`src/rtl/memory_arbiter.sv`:
```
// Two-port arbiter sharing one line-wide Memory port between the instruction and data caches.
// Round-robin on ties, one transaction at a time, Memory handshake mirrored on each cache port.
module memory_arbiter #(
    parameter int ADDRESS_SIZE    = 32,
    parameter int CACHE_LINE_SIZE = 128,
    parameter int TIMEOUT_CYCLES  = 0
) (
    input  logic                       clk,
    input  logic                       reset,
    input  logic                       inst_op_init,
    input  logic [ADDRESS_SIZE-1:0]    inst_address,
    output logic [CACHE_LINE_SIZE-1:0] inst_data_out,
    output logic                       inst_data_ready,
    output logic                       inst_memory_in_use,
    input  logic                       data_op_init,
    input  logic                       data_op,
    input  logic [ADDRESS_SIZE-1:0]    data_address,
    input  logic [CACHE_LINE_SIZE-1:0] data_data_in,
    output logic [CACHE_LINE_SIZE-1:0] data_data_out,
    output logic                       data_data_ready,
    output logic                       data_memory_in_use,
    output logic                       mem_op_init,
    output logic                       mem_op,
    output logic [ADDRESS_SIZE-1:0]    mem_address,
    output logic [CACHE_LINE_SIZE-1:0] mem_data_in,
    output logic                       mem_op_done,
    input  logic [CACHE_LINE_SIZE-1:0] mem_data_out,
    input  logic                       mem_data_ready,
    input  logic                       mem_memory_in_use,
    output logic                       timeout_error
);

    typedef enum logic [1:0] {
        IDLE  = 2'd0,
        ISSUE = 2'd1,
        WAIT  = 2'd2,
        DONE  = 2'd3
    } state_t;

    localparam logic        GNT_INST      = 1'b0;
    localparam logic        GNT_DATA      = 1'b1;
    localparam logic [31:0] TIMEOUT_LIMIT = 32'(TIMEOUT_CYCLES);

    state_t      state;
    state_t      state_next;
    logic        grant;
    logic        last_grant;
    logic        winner;
    logic        grant_fire;
    logic        complete;
    logic        granted_req;
    logic        busy;
    logic [31:0] wait_cnt;

    // Arbitration and completion decode
    always_comb begin
        winner = GNT_INST;
        if (inst_op_init && data_op_init) begin
            winner = ~last_grant;
        end else if (data_op_init) begin
            winner = GNT_DATA;
        end
        grant_fire  = (state == IDLE) && (inst_op_init || data_op_init) && !mem_memory_in_use;
        complete    = ((state == ISSUE) || (state == WAIT)) && mem_data_ready;
        granted_req = (grant == GNT_DATA) ? data_op_init : inst_op_init;
    end

    always_comb begin
        state_next = state;
        case (state)
            IDLE:    if (grant_fire) state_next = ISSUE;
            ISSUE:   state_next = complete ? DONE : WAIT;
            WAIT:    if (complete) state_next = DONE;
            // Hold here until the served cache lowers its request, so a held request is not served twice
            DONE:    if (!granted_req) state_next = IDLE;
            default: state_next = IDLE;
        endcase
    end

    always_comb begin
        busy               = (state != IDLE);
        mem_op_init        = (state == ISSUE);
        inst_memory_in_use = busy ? (grant != GNT_INST) : mem_memory_in_use;
        data_memory_in_use = busy ? (grant != GNT_DATA) : mem_memory_in_use;
    end

    always_ff @(posedge clk) begin
        if (reset) begin
            state           <= IDLE;
            grant           <= GNT_INST;
            last_grant      <= GNT_INST;
            inst_data_ready <= 1'b0;
            data_data_ready <= 1'b0;
            mem_op_done     <= 1'b0;
            wait_cnt        <= '0;
            timeout_error   <= 1'b0;
        end else begin
            state           <= state_next;
            inst_data_ready <= complete && (grant == GNT_INST);
            data_data_ready <= complete && (grant == GNT_DATA);
            mem_op_done     <= complete;
            if (grant_fire) begin
                grant      <= winner;
                last_grant <= winner;
                wait_cnt   <= '0;
            end else if ((state == WAIT) && (wait_cnt != TIMEOUT_LIMIT)) begin
                wait_cnt <= wait_cnt + 32'd1;
            end
            // Watchdog only flags; the transaction keeps waiting for Memory
            if ((TIMEOUT_CYCLES > 0) && (state == WAIT) && (wait_cnt + 32'd1 >= TIMEOUT_LIMIT)) begin
                timeout_error <= 1'b1;
            end
        end
    end

    // Grant-edge latch of the request and completion capture of the returned line
    always_ff @(posedge clk) begin
        if (reset) begin
            mem_op        <= 1'b0;
            mem_address   <= '0;
            mem_data_in   <= '0;
            inst_data_out <= '0;
            data_data_out <= '0;
        end else begin
            if (grant_fire) begin
                mem_address <= (winner == GNT_DATA) ? data_address : inst_address;
                mem_op      <= (winner == GNT_DATA) ? data_op : 1'b0;
                if (winner == GNT_DATA) begin
                    mem_data_in <= data_data_in;
                end
            end
            if (complete && (grant == GNT_INST)) begin
                inst_data_out <= mem_data_out;
            end
            if (complete && (grant == GNT_DATA) && !mem_op) begin
                data_data_out <= mem_data_out;
            end
        end
    end

endmodule
```
`config.mk`:
```
export PLATFORM = asap7
export DESIGN_NAME = memory_arbiter
export DESIGN_NICKNAME = d
export VERILOG_FILES = /design/src/rtl/memory_arbiter.sv
export SDC_FILE = /design/constraint.sdc
export NUM_CORES = 1
export LEC_CHECK = 0
export BUFFER_PORTS_ARGS = -buffer_cell BUFx2_ASAP7_75t_R
export CAP_MARGIN = 0
export CORE_MARGIN = 1
export CORE_UTILIZATION = 48
export CORNER = WC
export DETAILED_ROUTE_END_ITERATION = 8
export PLACE_DENSITY = 0.77
export SYNTH_ARGS = -nofsm -noshare
export SYNTH_HDL_FRONTEND = slang
export SYNTH_SLANG_ARGS = --single-unit
export TNS_END_PERCENT = 100
```
`constraint.sdc`:
```
# times in ps, capacitances in fF
create_clock -name clk -period 794 [get_ports clk]
set_input_delay 158.8 -clock clk [delete_from_list [all_inputs] [get_ports clk]]
set_output_delay 158.8 -clock clk [all_outputs]
set_load 2 [all_outputs]
```
**Word-level counts from Yosys, hierarchy flattened**

Index checks and enable logic that the tools add are counted.

- Bitwise gates (word level): 1
- Equality and inequality tests: 6
- Reduce and logical (&&, ||, !) cells: 15
- Multiplexer cells: 12

Operators by type and width:

| cell | number |
|---|---|
| two-way mux 32 bit | 1 |
| case mux 2 bit (4 select lines) | 1 |
| logical AND 1 bit | 7 |
| two-way mux 1 bit | 7 |
| two-way mux 2 bit | 3 |
| != test 2 bit (second input constant) | 3 |
| equality test 2 bit (second input constant) | 2 |
| AND reduction 3 bit | 1 |
| equality test 2 x 1 -> 1 bit (second input constant) | 1 |
| logical NOT 1 bit | 2 |
| logical NOT 2 bit | 1 |
| logical OR 1 bit | 2 |
| AND reduction 2 bit | 1 |
| nonzero test 2 bit | 1 |
| inverter 1 bit | 1 |

- Output and inout port bits: 424
- Word-level logic and storage cells: 44
- Bits of input ports: 327
- Bits in registers: 423

**Longest topological paths before layout**

Gate-level depths: netlist of the first run.

- Word-level depth: 5
- Mapped depth: 8
- Mapped depth without buffers: 4

**Worst setup path before layout of the first run**

OpenSTA, ideal clock, no wires.

- Kind: input to register
- Start point: in reset
- End point: reg inst_data_out[30]
- Library setup time: 28.2 ps
- Data arrival time: 414.8 ps
- Required time: 765.8 ps
- Stages: 8
- Buffers on the path: 4
- Slack: 351.0 ps
- Cell sequence: BUFx2 > INVx1 > AND3x1 > BUFx3 > AND2x2 > BUFx6f > BUFx3 > OA22x2

RTL lines:

| what | line | source |
|---|---|---|
| from (decl) | 9 | `input logic reset,` |
| to (signal assigned) | 133 | `inst_data_out <= mem_data_out;` |
| to (decl) | 12 | `output logic [CACHE_LINE_SIZE-1:0] inst_data_out,` |

**Worst setup path after layout of the first run**

- Start point: reg last_grant
- End point: reg mem_data_in[64]

- Word-level cells in the longest chain between the ends: 3

Ends and longest elaborated chain:

| what | line | source |
|---|---|---|
| from (decl) | 47 | `logic last_grant;` |
| from (signal assigned) | 104 | `last_grant <= winner;` |
| inverter 1 bit | - |  |
| two-way mux 1 bit | 58 | `if (inst_op_init && data_op_init) begin` |
| AND reduction 2 bit (no line) | - |  |
| to (signal assigned) | 129 | `mem_data_in <= data_data_in;` |
| to (decl) | 25 | `output logic [CACHE_LINE_SIZE-1:0] mem_data_in,` |

Every way passes these cells.
A chain may end at the register's enable or synchronous reset.

==> run metrics, run 1 <==
post-synthesis sequential area ratio=between 40% and 50%; DP Cell Count=2734; CP startpoint kind=flop; largest stage delay on the critical path=between 100 and 150 ps; number of remaining DRC errors=0; Pleak=4350 nW; Yosys reg bits=approximately 420; Die H=26.3 µm; fin cells=2778; Total GRT Usage=between 10% and 20%; root buffer cell=BUFx8; power per cell area=just under 4000 nW/µm²; global-route wire length before repair=roughly 10000 µm; internal reg-to-reg setup slack=between 200 and 250 ps; Post-CTS Setup Bufs=0; CP required=approximately 900 ps; Clock transition at path regs=roughly 26 ps; TritonCTS clock tree=built; status=finished clean; Synth top area share=around 44%; Critical R2R Launch=last_grant$_SDFFE_PP0P_; fillers=approximately 2800; PostCTS Resize Cnt=0; GRT Residual Overflow=0; clock sinks=423; Final Hold Fails=0; routed via count=a little under 20000; CP cell instances=OA21x2 > AND2x2 > BUFx6f > OA211x2; Rows=89; Hold WS=approximately 58 ps; RePlAce Congestion=approximately 0.62; Mapped Nets=~2600; Worst Max-Slew Pin Slew=288 ps; vias in the first global route=around 18000; nature of the critical path endpoint=flop; share of cells above drive strength 1=49.4%; unrepaired setup endpoints after global routing=false; largest net degree at the start of global routing=roughly 130; setup violators final=0; Synth-to-Final Area Change=10.4%; Peak Freq=about 1700 MHz; first-pass iteration count of the detailed router=4; delay-heaviest family, CP=compound AO/OA/AOI/OAI gates; CP bufs+invs=1; full die area=approximately 690 µm²; Setup TNS=0 ps; hold crit path type=input pin to flop; die width=26.3 µm; routed length per instance=approximately 2.5 µm; num ports=about 750; core area=around 580 µm²; Core Util, Final=a little over half; hold path depth=2; WS Path Type=flop to flop; worst vdd ir=~1600 µV; Initial Utilization=48.6%; period utilization=approximately 73%; syn avg cell area=0.126 µm²; dpl hpwl=roughly 5200 µm; Reg2Reg Depth=4; Longest Clk Path Bufs=3; area leader, netlist=DFFHQNx1; via density per instance=about 7.1; Synth Warn #=1; Synth Instances=around 2200; DRT antenna net count=0; Final WS setup=between 200 and 250 ps; Final Max Slew Viols=0; Min Clock Period, post-route=582 ps; Clock Skew=13.3 ps; total length of routed wires=about 6900 µm; hold path start=mem_data_out[59]; hold_buf cts=0; Post-Place Worst Slack=roughly 160 ps; TritonCTS buffer count=24; IO Port Bufs=roughly 750; Max-slew headroom=around 10%; max cap viols=0; count of different cell masters after synthesis=24; Max FO, Critical Path=94; initial drt markers=between 500 and 600; CTS H-Tree Depth=1; Skew-Pair Late Insertion Delay=between 100 and 150 ps; Slowest-stage cell, CP=OA21x2; r2r endpoint=mem_data_in[64]$_SDFFE_PP0P_; final net count=approximately 2900; Mapped Area=~280 µm²; Hold EP=inst_data_out[59]$_SDFFE_PP0P_; ANT cells=0; largest cells by area after synthesis=DFFHQNx1 (44%), OA211x2 (13%), BUFx2 (7.4%), INVx1 (6.6%), BUFx6f (5.9%); Critical Path AT=between 600 and 700 ps
-- synth_stat cells --
library cell / instances
INVx1: 426
DFFHQNx1: 423
OA211x2: 307
BUFx2: 287
NAND2x1: 178
OR3x1: 130
BUFx6f: 115
NOR2x1: 115
OA22x2: 112
BUFx3: 61
AND2x2: 37
AO21x1: 35
BUFx12f: 3
AND3x1: 2
OA21x2: 2
OR2x2: 2
AO32x1: 1
AOI21x1: 1
NAND2x2: 1
OAI21x1: 1
OR4x1: 1
TIELOx1: 1
XNOR2x1: 1
XOR2x1: 1
-- worst max path at each step --
stage	startpoint	endpoint	cells past startpoint
floorplan	reset	inst_data_out[30]$_SDFFE_PP0P_	8
CTS	last_grant$_SDFFE_PP0P_	inst_memory_in_use	3
detailed placement	inst_op_init	mem_data_in[108]$_SDFFE_PP0P_	6
global placement	inst_op_init	mem_data_in[92]$_SDFFE_PP0P_	6
global route	last_grant$_SDFFE_PP0P_	mem_data_in[64]$_SDFFE_PP0P_	4
finish	last_grant$_SDFFE_PP0P_	mem_data_in[64]$_SDFFE_PP0P_	4
-- through the flow --
step | power, W | area, µm²
final | 0.00124 | 312
after global routing | 0.00127 | 312
after CTS | 0.00124 | 312
after detailed placement | 0.000876 | 302
after global placement | 0.000874 | 302
after floorplan | 0.000818 | 283
-- worst register-to-register path, stage delays in order (launching register included) --
cell and delay, ps:
DFFHQNx1 122, OA21x2 123, AND2x2 102, BUFx6f 95, OA211x2 110
-- flip-flops by register name (all words and copies together) (netlist names) --
register / count
mem_op_done: 1
state: 2
data_data_out: 128
last_grant: 1
data_data_ready: 1
inst_data_out: 128
mem_data_in: 128
mem_op: 1
mem_address: 32
inst_data_ready: 1
-- cells in the final DEF (no fill, tap or decap) --
cell	synthesis	routed
OA211x2	307	307
BUFx4f	0	4
INVx4	0	1
BUFx2	287	760
TIELOx1	1	1
OR2x2	2	2
NAND2x1	178	178
INVx5	0	1
OAI21x1	1	1
BUFx10	0	2
XNOR2x1	1	1
NOR2x1	115	115
CKINVDCx8	0	1
NAND2x2	1	1
BUFx6f	115	6
DFFHQNx1	423	423
BUFx16f	0	22
OR4x1	1	1
XOR2x1	1	1
AND2x2	37	37
BUFx8	0	3
BUFx24	0	2
AOI21x1	1	1
AND3x1	2	2
OA22x2	112	112
INVx1	426	425
AO32x1	1	1
BUFx3	61	5
INVx3	0	8
INVx6	0	1
AO21x1	35	35
OR3x1	130	130
BUFx5	0	8
OA21x2	2	2
-- where the power goes --
part	switching (W)	internal [W]	total, W	leakage, nW
sequential	0.0000260	0.000572	0.000599	1120
combinational	0.000130	0.000128	0.000261	3010
clock	0.000176	0.000200	0.000376	217
-- metal layers --
metal	track usage, %	up-vias	routed length (µm)
M7	0	-	0
M6	0	0	0
M5	5.29	2	528
M4	7.73	438	1200
M3	20.6	1677	2930
M2	24.0	10100	2290
M1	-	7539	-
-- area by class of cell --
class	count	area (µm²)	share of cell area, %
repair buffers	779	57.6	18.5
tie cells	1	0.0437	0.0140
well taps	178	5.19	1.66
flip-flops and latches	423	123	39.5
clock buffers	33	9.33	2.99
multi-input cells	927	96.9	31.0
clock inverters	11	1.12	0.359
inverters	426	18.7	5.98
-- cells by family (layout without fill, tap and decap cells) --
logic type | after synthesis | after routing | synth area share, %
and+or+nand+nor | 466 | 466 | 14.4
DFF | 423 | 423 | 43.6
xor gates and xnor gates | 2 | 2 | 0.124
AOI/OAI and AO/OA | 459 | 459 | 19.7
buffers and inverters | 892 | 1249 | 22.1
other | 1 | 1 | 0.0155
Power figures use the tool's default switching activity.
==> run 2, diff against run 1 <==
--- a/config.mk
+++ b/config.mk
@@ -8,10 +8,10 @@
 export BUFFER_PORTS_ARGS = -buffer_cell BUFx2_ASAP7_75t_R
 export CAP_MARGIN = 0
 export CORE_MARGIN = 1
-export CORE_UTILIZATION = 48
+export CORE_UTILIZATION = 47
 export CORNER = WC
 export DETAILED_ROUTE_END_ITERATION = 8
-export PLACE_DENSITY = 0.77
+export PLACE_DENSITY = 0.79
 export SYNTH_ARGS = -nofsm -noshare
 export SYNTH_HDL_FRONTEND = slang
 export SYNTH_SLANG_ARGS = --single-unit
==> constraint.sdc (replaced) <==
# times in ps, capacitances in fF
create_clock -name clk -period 534 [get_ports clk]
set_input_delay 106.8 -clock clk [delete_from_list [all_inputs] [get_ports clk]]
set_output_delay 106.8 -clock clk [all_outputs]
set_load 2 [all_outputs]
==> run metrics, run 2 (synthesis gave the netlist of run 1 again) <==
Synth-to-Final Area Change=12.7%; Slowest-stage cell, CP=DFFHQNx1; fillers=2725; TritonCTS clock tree=built; routed length per instance=~2.5 µm; hold path start=mem_data_out[87]; full die area=roughly 700 µm²; Skew-Pair Late Insertion Delay=around 130 ps; Critical Path AT=approximately 390 ps; Clock Skew=between 10 and 15 ps; largest net degree at the start of global routing=around 150; RePlAce Congestion=0.594; routed via count=20100; number of remaining DRC errors=0; WS Path Type=flop to primary output; Pleak=approximately 4400 nW; Critical Path End=inst_memory_in_use; max cap viols=0; Max-slew headroom=7.26%; final net count=~3000; hold crit path type=input pin to flop; delay-heaviest family, CP=flip-flops; status=finished clean; CP bufs+invs=1; fin cells=between 2000 and 3000; Critical R2R Launch=state[0]$_SDFFE_PP0P_; CTS H-Tree Depth=1; clock sinks=423; DP Area=around 300 µm²; Setup TNS=0 ps; Clock transition at path regs=~27 ps; Reg2Reg Depth=6; power per cell area=about 5800 nW/µm²; total length of routed wires=around 7100 µm; r2r endpoint=data_data_out[117]$_SDFFE_PP0P_; CP startpoint kind=flop; cell area after layout=approximately 320 µm²; largest stage delay on the critical path=123 ps; critical path launch point=state[1]$_SDFFE_PP0P_; Min Clock Period, post-route=495 ps; Worst Max-Slew Pin Slew=a little under 300 ps; Initial Utilization=a little under half; commonest non-fill, non-tap cell in the layout=BUFx2; unrepaired setup endpoints after global routing=false; ANT cells=0; core area=about 590 µm²; Total GRT Usage=a little under an eighth; Die H=approximately 27 µm; share of cells above drive strength 1=approximately 50%; CP cell instances=AND3x1 > AO21x1 > BUFx2; most frequent cells in the layout=BUFx2 (828), INVx1 (425), DFFHQNx1 (423); DRT antenna net count=0; DP Cell Count=around 2800; root buffer cell=BUFx8; period utilization=~93%; worst vdd ir=between 2000 and 3000 µV; initial drt markers=575; Rows=90; Peak Freq=just over 2000 MHz; dpl hpwl=5440 µm; CP required=about 430 ps; nature of the critical path endpoint=primary output; Longest Clk Path Bufs=3; Final Hold Fails=0; vias in the first global route=between 15000 and 20000; setup violators final=0; TritonCTS buffer count=24; Final Max Slew Viols=0; via density per instance=between 7 and 8; Hold WS=between 7 and 8 ps; Post-Place Worst Slack=57.5 ps; IO Port Bufs=approximately 750; Final WS setup=38.9 ps; die width=26.5 µm; Crit path depth=3; first-pass iteration count of the detailed router=6; internal reg-to-reg setup slack=42 ps; global-route wire length before repair=roughly 10000 µm; num ports=~750; GRT Residual Overflow=0; Max FO, Critical Path=6; top flop regs=data_data_out (128), inst_data_out (128), mem_data_in (128)
run 2: final cells by class:
class	instances	area, µm²	area share (%)
multi-input combinational	927	96.9	30.4
inverter	426	18.7	5.86
sequential	423	123	38.7
clock buffer	35	9.65	3.03
tap	180	5.25	1.65
tie	1	0.0437	0.0137
clock inverter	7	1.12	0.352
timing repair buffer	852	63.5	19.9
run 2: power breakdown:
| part | internal [W] | switching, W | total, W |
|---|---|---|---|
| Clock | 0.000305 | 0.000258 | 0.000564 |
| Combinational | 0.000196 | 0.000197 | 0.000396 |
| Sequential | 0.000851 | 0.0000386 | 0.000891 |
run 2: stage by stage:
step	power (W)	util [%]
2_1_floorplan	0.00121	-
3_3_place_gp	0.00130	51.1
5_1_grt	0.00190	53.6
6_report	0.00185	53.6
3_5_place_dp	0.00131	51.1
4_1_cts	0.00185	53.0
run 2: how the worst min path moves through the flow:
| stage | depth (start not counted) | end | slack [ps] |
|---|---|---|---|
| 6_report | 2 | inst_data_out[87]$_SDFFE_PP0P_ | 8 |
| 5_1_grt | 2 | inst_data_out[87]$_SDFFE_PP0P_ | 0.002 |
| 4_1_cts | 2 | inst_data_out[52]$_SDFFE_PP0P_ | 0.4 |
| 3_5_place_dp | 2 | mem_data_in[25]$_SDFFE_PP0P_ | 114 |
| 3_3_place_gp | 2 | mem_data_in[67]$_SDFFE_PP0P_ | 114 |
| 2_1_floorplan | 2 | inst_data_out[114]$_SDFFE_PP0P_ | 114 |
run 2: timing repair:
| item | 4_1_cts | 5_1_grt |
|---|---|---|
| hold buffers | 2 | 50 |
| setup buffers | 0 | 2 |
| hold endpoints to repair | 2 | 50 |
| setup endpoints to repair | 0 | 1 |
| gates resized for setup | 0 | 0 |
run 2: per-layer routing:
layer,wire (µm),vias to the layer above,track usage (%)
M4,1260,421,7.97
M3,3070,1695,21.3
M2,2270,10200,22.9
M5,478,10,4.65
M1,-,7684,-
M6,14,0,0.221
M7,0,-,0
==> run 3, diff against run 2 <==
==> constraint.sdc (replaced) <==
# times in ps, capacitances in fF
create_clock -name clk -period 534 [get_ports clk]
set_input_delay 26.7 -clock clk [delete_from_list [all_inputs] [get_ports clk]]
set_output_delay 26.7 -clock clk [all_outputs]
set_load 2 [all_outputs]
==> run metrics, run 3 (synthesis gave the netlist of run 1 again) <==
setup violators final=0; WS Path Type=flop to flop; largest net degree at the start of global routing=approximately 120; Final WS setup=about 32 ps; Skew-Pair Late Insertion Delay=between 100 and 150 ps; Initial Utilization=between 40 and 50%; nature of the critical path endpoint=flop; global-route wire length before repair=12200 µm; Clock Skew=13.2 ps; clock sinks=between 400 and 500; hold_buf cts=560; Clock transition at path regs=between 20 and 30 ps; Min Clock Period, post-route=~500 ps; total length of routed wires=between 9000 and 10000 µm; Slowest-stage cell, CP=DFFHQNx1; initial drt markers=899; first-pass iteration count of the detailed router=6; Peak Freq=around 2000 MHz; core area=about 590 µm²; unrepaired setup endpoints after global routing=false; DRT antenna net count=0; period utilization=around 94%; CP startpoint kind=flop; routed via count=about 26000; ANT cells=0; Synth-to-Final Area Change=34.8%; Reg2Reg Depth=6; status=finished clean; Setup TNS=0 ps; Final Max Slew Viols=0; CP required=roughly 660 ps; full die area=slightly above 700 µm²; Final Hold Fails=0; Worst Max-Slew Pin Slew=~240 ps; number of remaining DRC errors=0; vias in the first global route=22600; CP cell instances=NAND2x2 > OR2x2 > BUFx6f > OR3x1 > BUFx2 > OA211x2; Power Total=0.00197 W; commonest non-fill, non-tap cell in the layout=BUFx2; hold path depth=5; die width=around 27 µm; Total GRT Usage=around 13%; via density per instance=around 7.0; PostCTS Resize Cnt=0; num ports=roughly 750; TritonCTS buffer count=24; worst vdd ir=roughly 2600 µV; most frequent cells in the layout=BUFx2 (1694), INVx1 (425), DFFHQNx1 (423); dpl hpwl=between 5000 and 6000 µm; Rows=90; fin cells=about 3700; Post-Place Worst Slack=about 60 ps; Max-slew headroom=approximately a quarter; GRT Residual Overflow=0; Die H=between 20 and 30 µm; largest stage delay on the critical path=~120 ps; CTS H-Tree Depth=1; share of cells above drive strength 1=roughly 63%; Post-CTS Setup Bufs=0; Longest Clk Path Bufs=3; power per cell area=about 5200 nW/µm²; Pleak=5390 nW; IO Port Bufs=about 750; Max FO, Critical Path=79; root buffer cell=BUFx8; max cap viols=0; routed length per instance=about 2.5 µm; TritonCTS clock tree=built; RePlAce Congestion=0.597; hold crit path type=input pin to flop; top flop regs=data_data_out (128), inst_data_out (128), mem_data_in (128); final net count=3851; Hold WS=about 7.6 ps; Critical Path AT=624 ps; DP Cell Count=2752
run 3: metal layers:
metal / global-route usage [%] / routed length [µm] / vias to the layer above
M2: 25.8 / 2610 / 13100
M1: - / - / 9424
M3: 27.2 / 4560 / 2911
M7: 0 / 4 / -
M4: 8.03 / 1620 / 531
M5: 5.05 / 593 / 6
M6: 0 / 2 / 2
run 3: layout make-up:
class	instances	area [µm²]
Timing Repair Buffer	1721	127
Fill cell	2011	213
Multi-Input combinational cell	927	96.9
Tap cell	180	5.25
Clock buffer	35	9.10
Inverter	426	18.7
Tie cell	1	0.0437
Clock inverter	9	1.01
Sequential cell	423	123
run 3: worst paths after layout:
kind / from / to / slack (ps)
worst min-delay path: data_data_in[50] / mem_data_in[50]$_SDFFE_PP0P_ / 8
worst max register to register: state[0]$_SDFFE_PP0P_ / mem_data_in[79]$_SDFFE_PP0P_ / 32
worst max-delay path: state[0]$_SDFFE_PP0P_ / mem_data_in[79]$_SDFFE_PP0P_ / 32
worst min register to register: mem_data_in[5]$_SDFFE_PP0P_ / mem_data_in[5]$_SDFFE_PP0P_ / 114
run 3: power by group:
part	switching (W)	leakage (nW)	internal [W]	total (W)
clock network	0.000266	207	0.000285	0.000552
registers	0.0000435	1120	0.000851	0.000895
logic	0.000242	4070	0.000275	0.000521
run 3: critical path: cells and delay by family, from the launching register on:
kind,cells,cell delay [ps]
and+or+nand+nor,3,177
buffers and inverters,2,102
DFF,1,125
AOI/OAI and AO/OA,1,51
run 3: through the flow:
stage                     util [%]  area (µm²)
final                         64.1         381
after CTS                     59.6         354
after global routing          64.1         381
after detailed placement      51.1         303
after floorplan                  -         283
after global placement        51.1         303
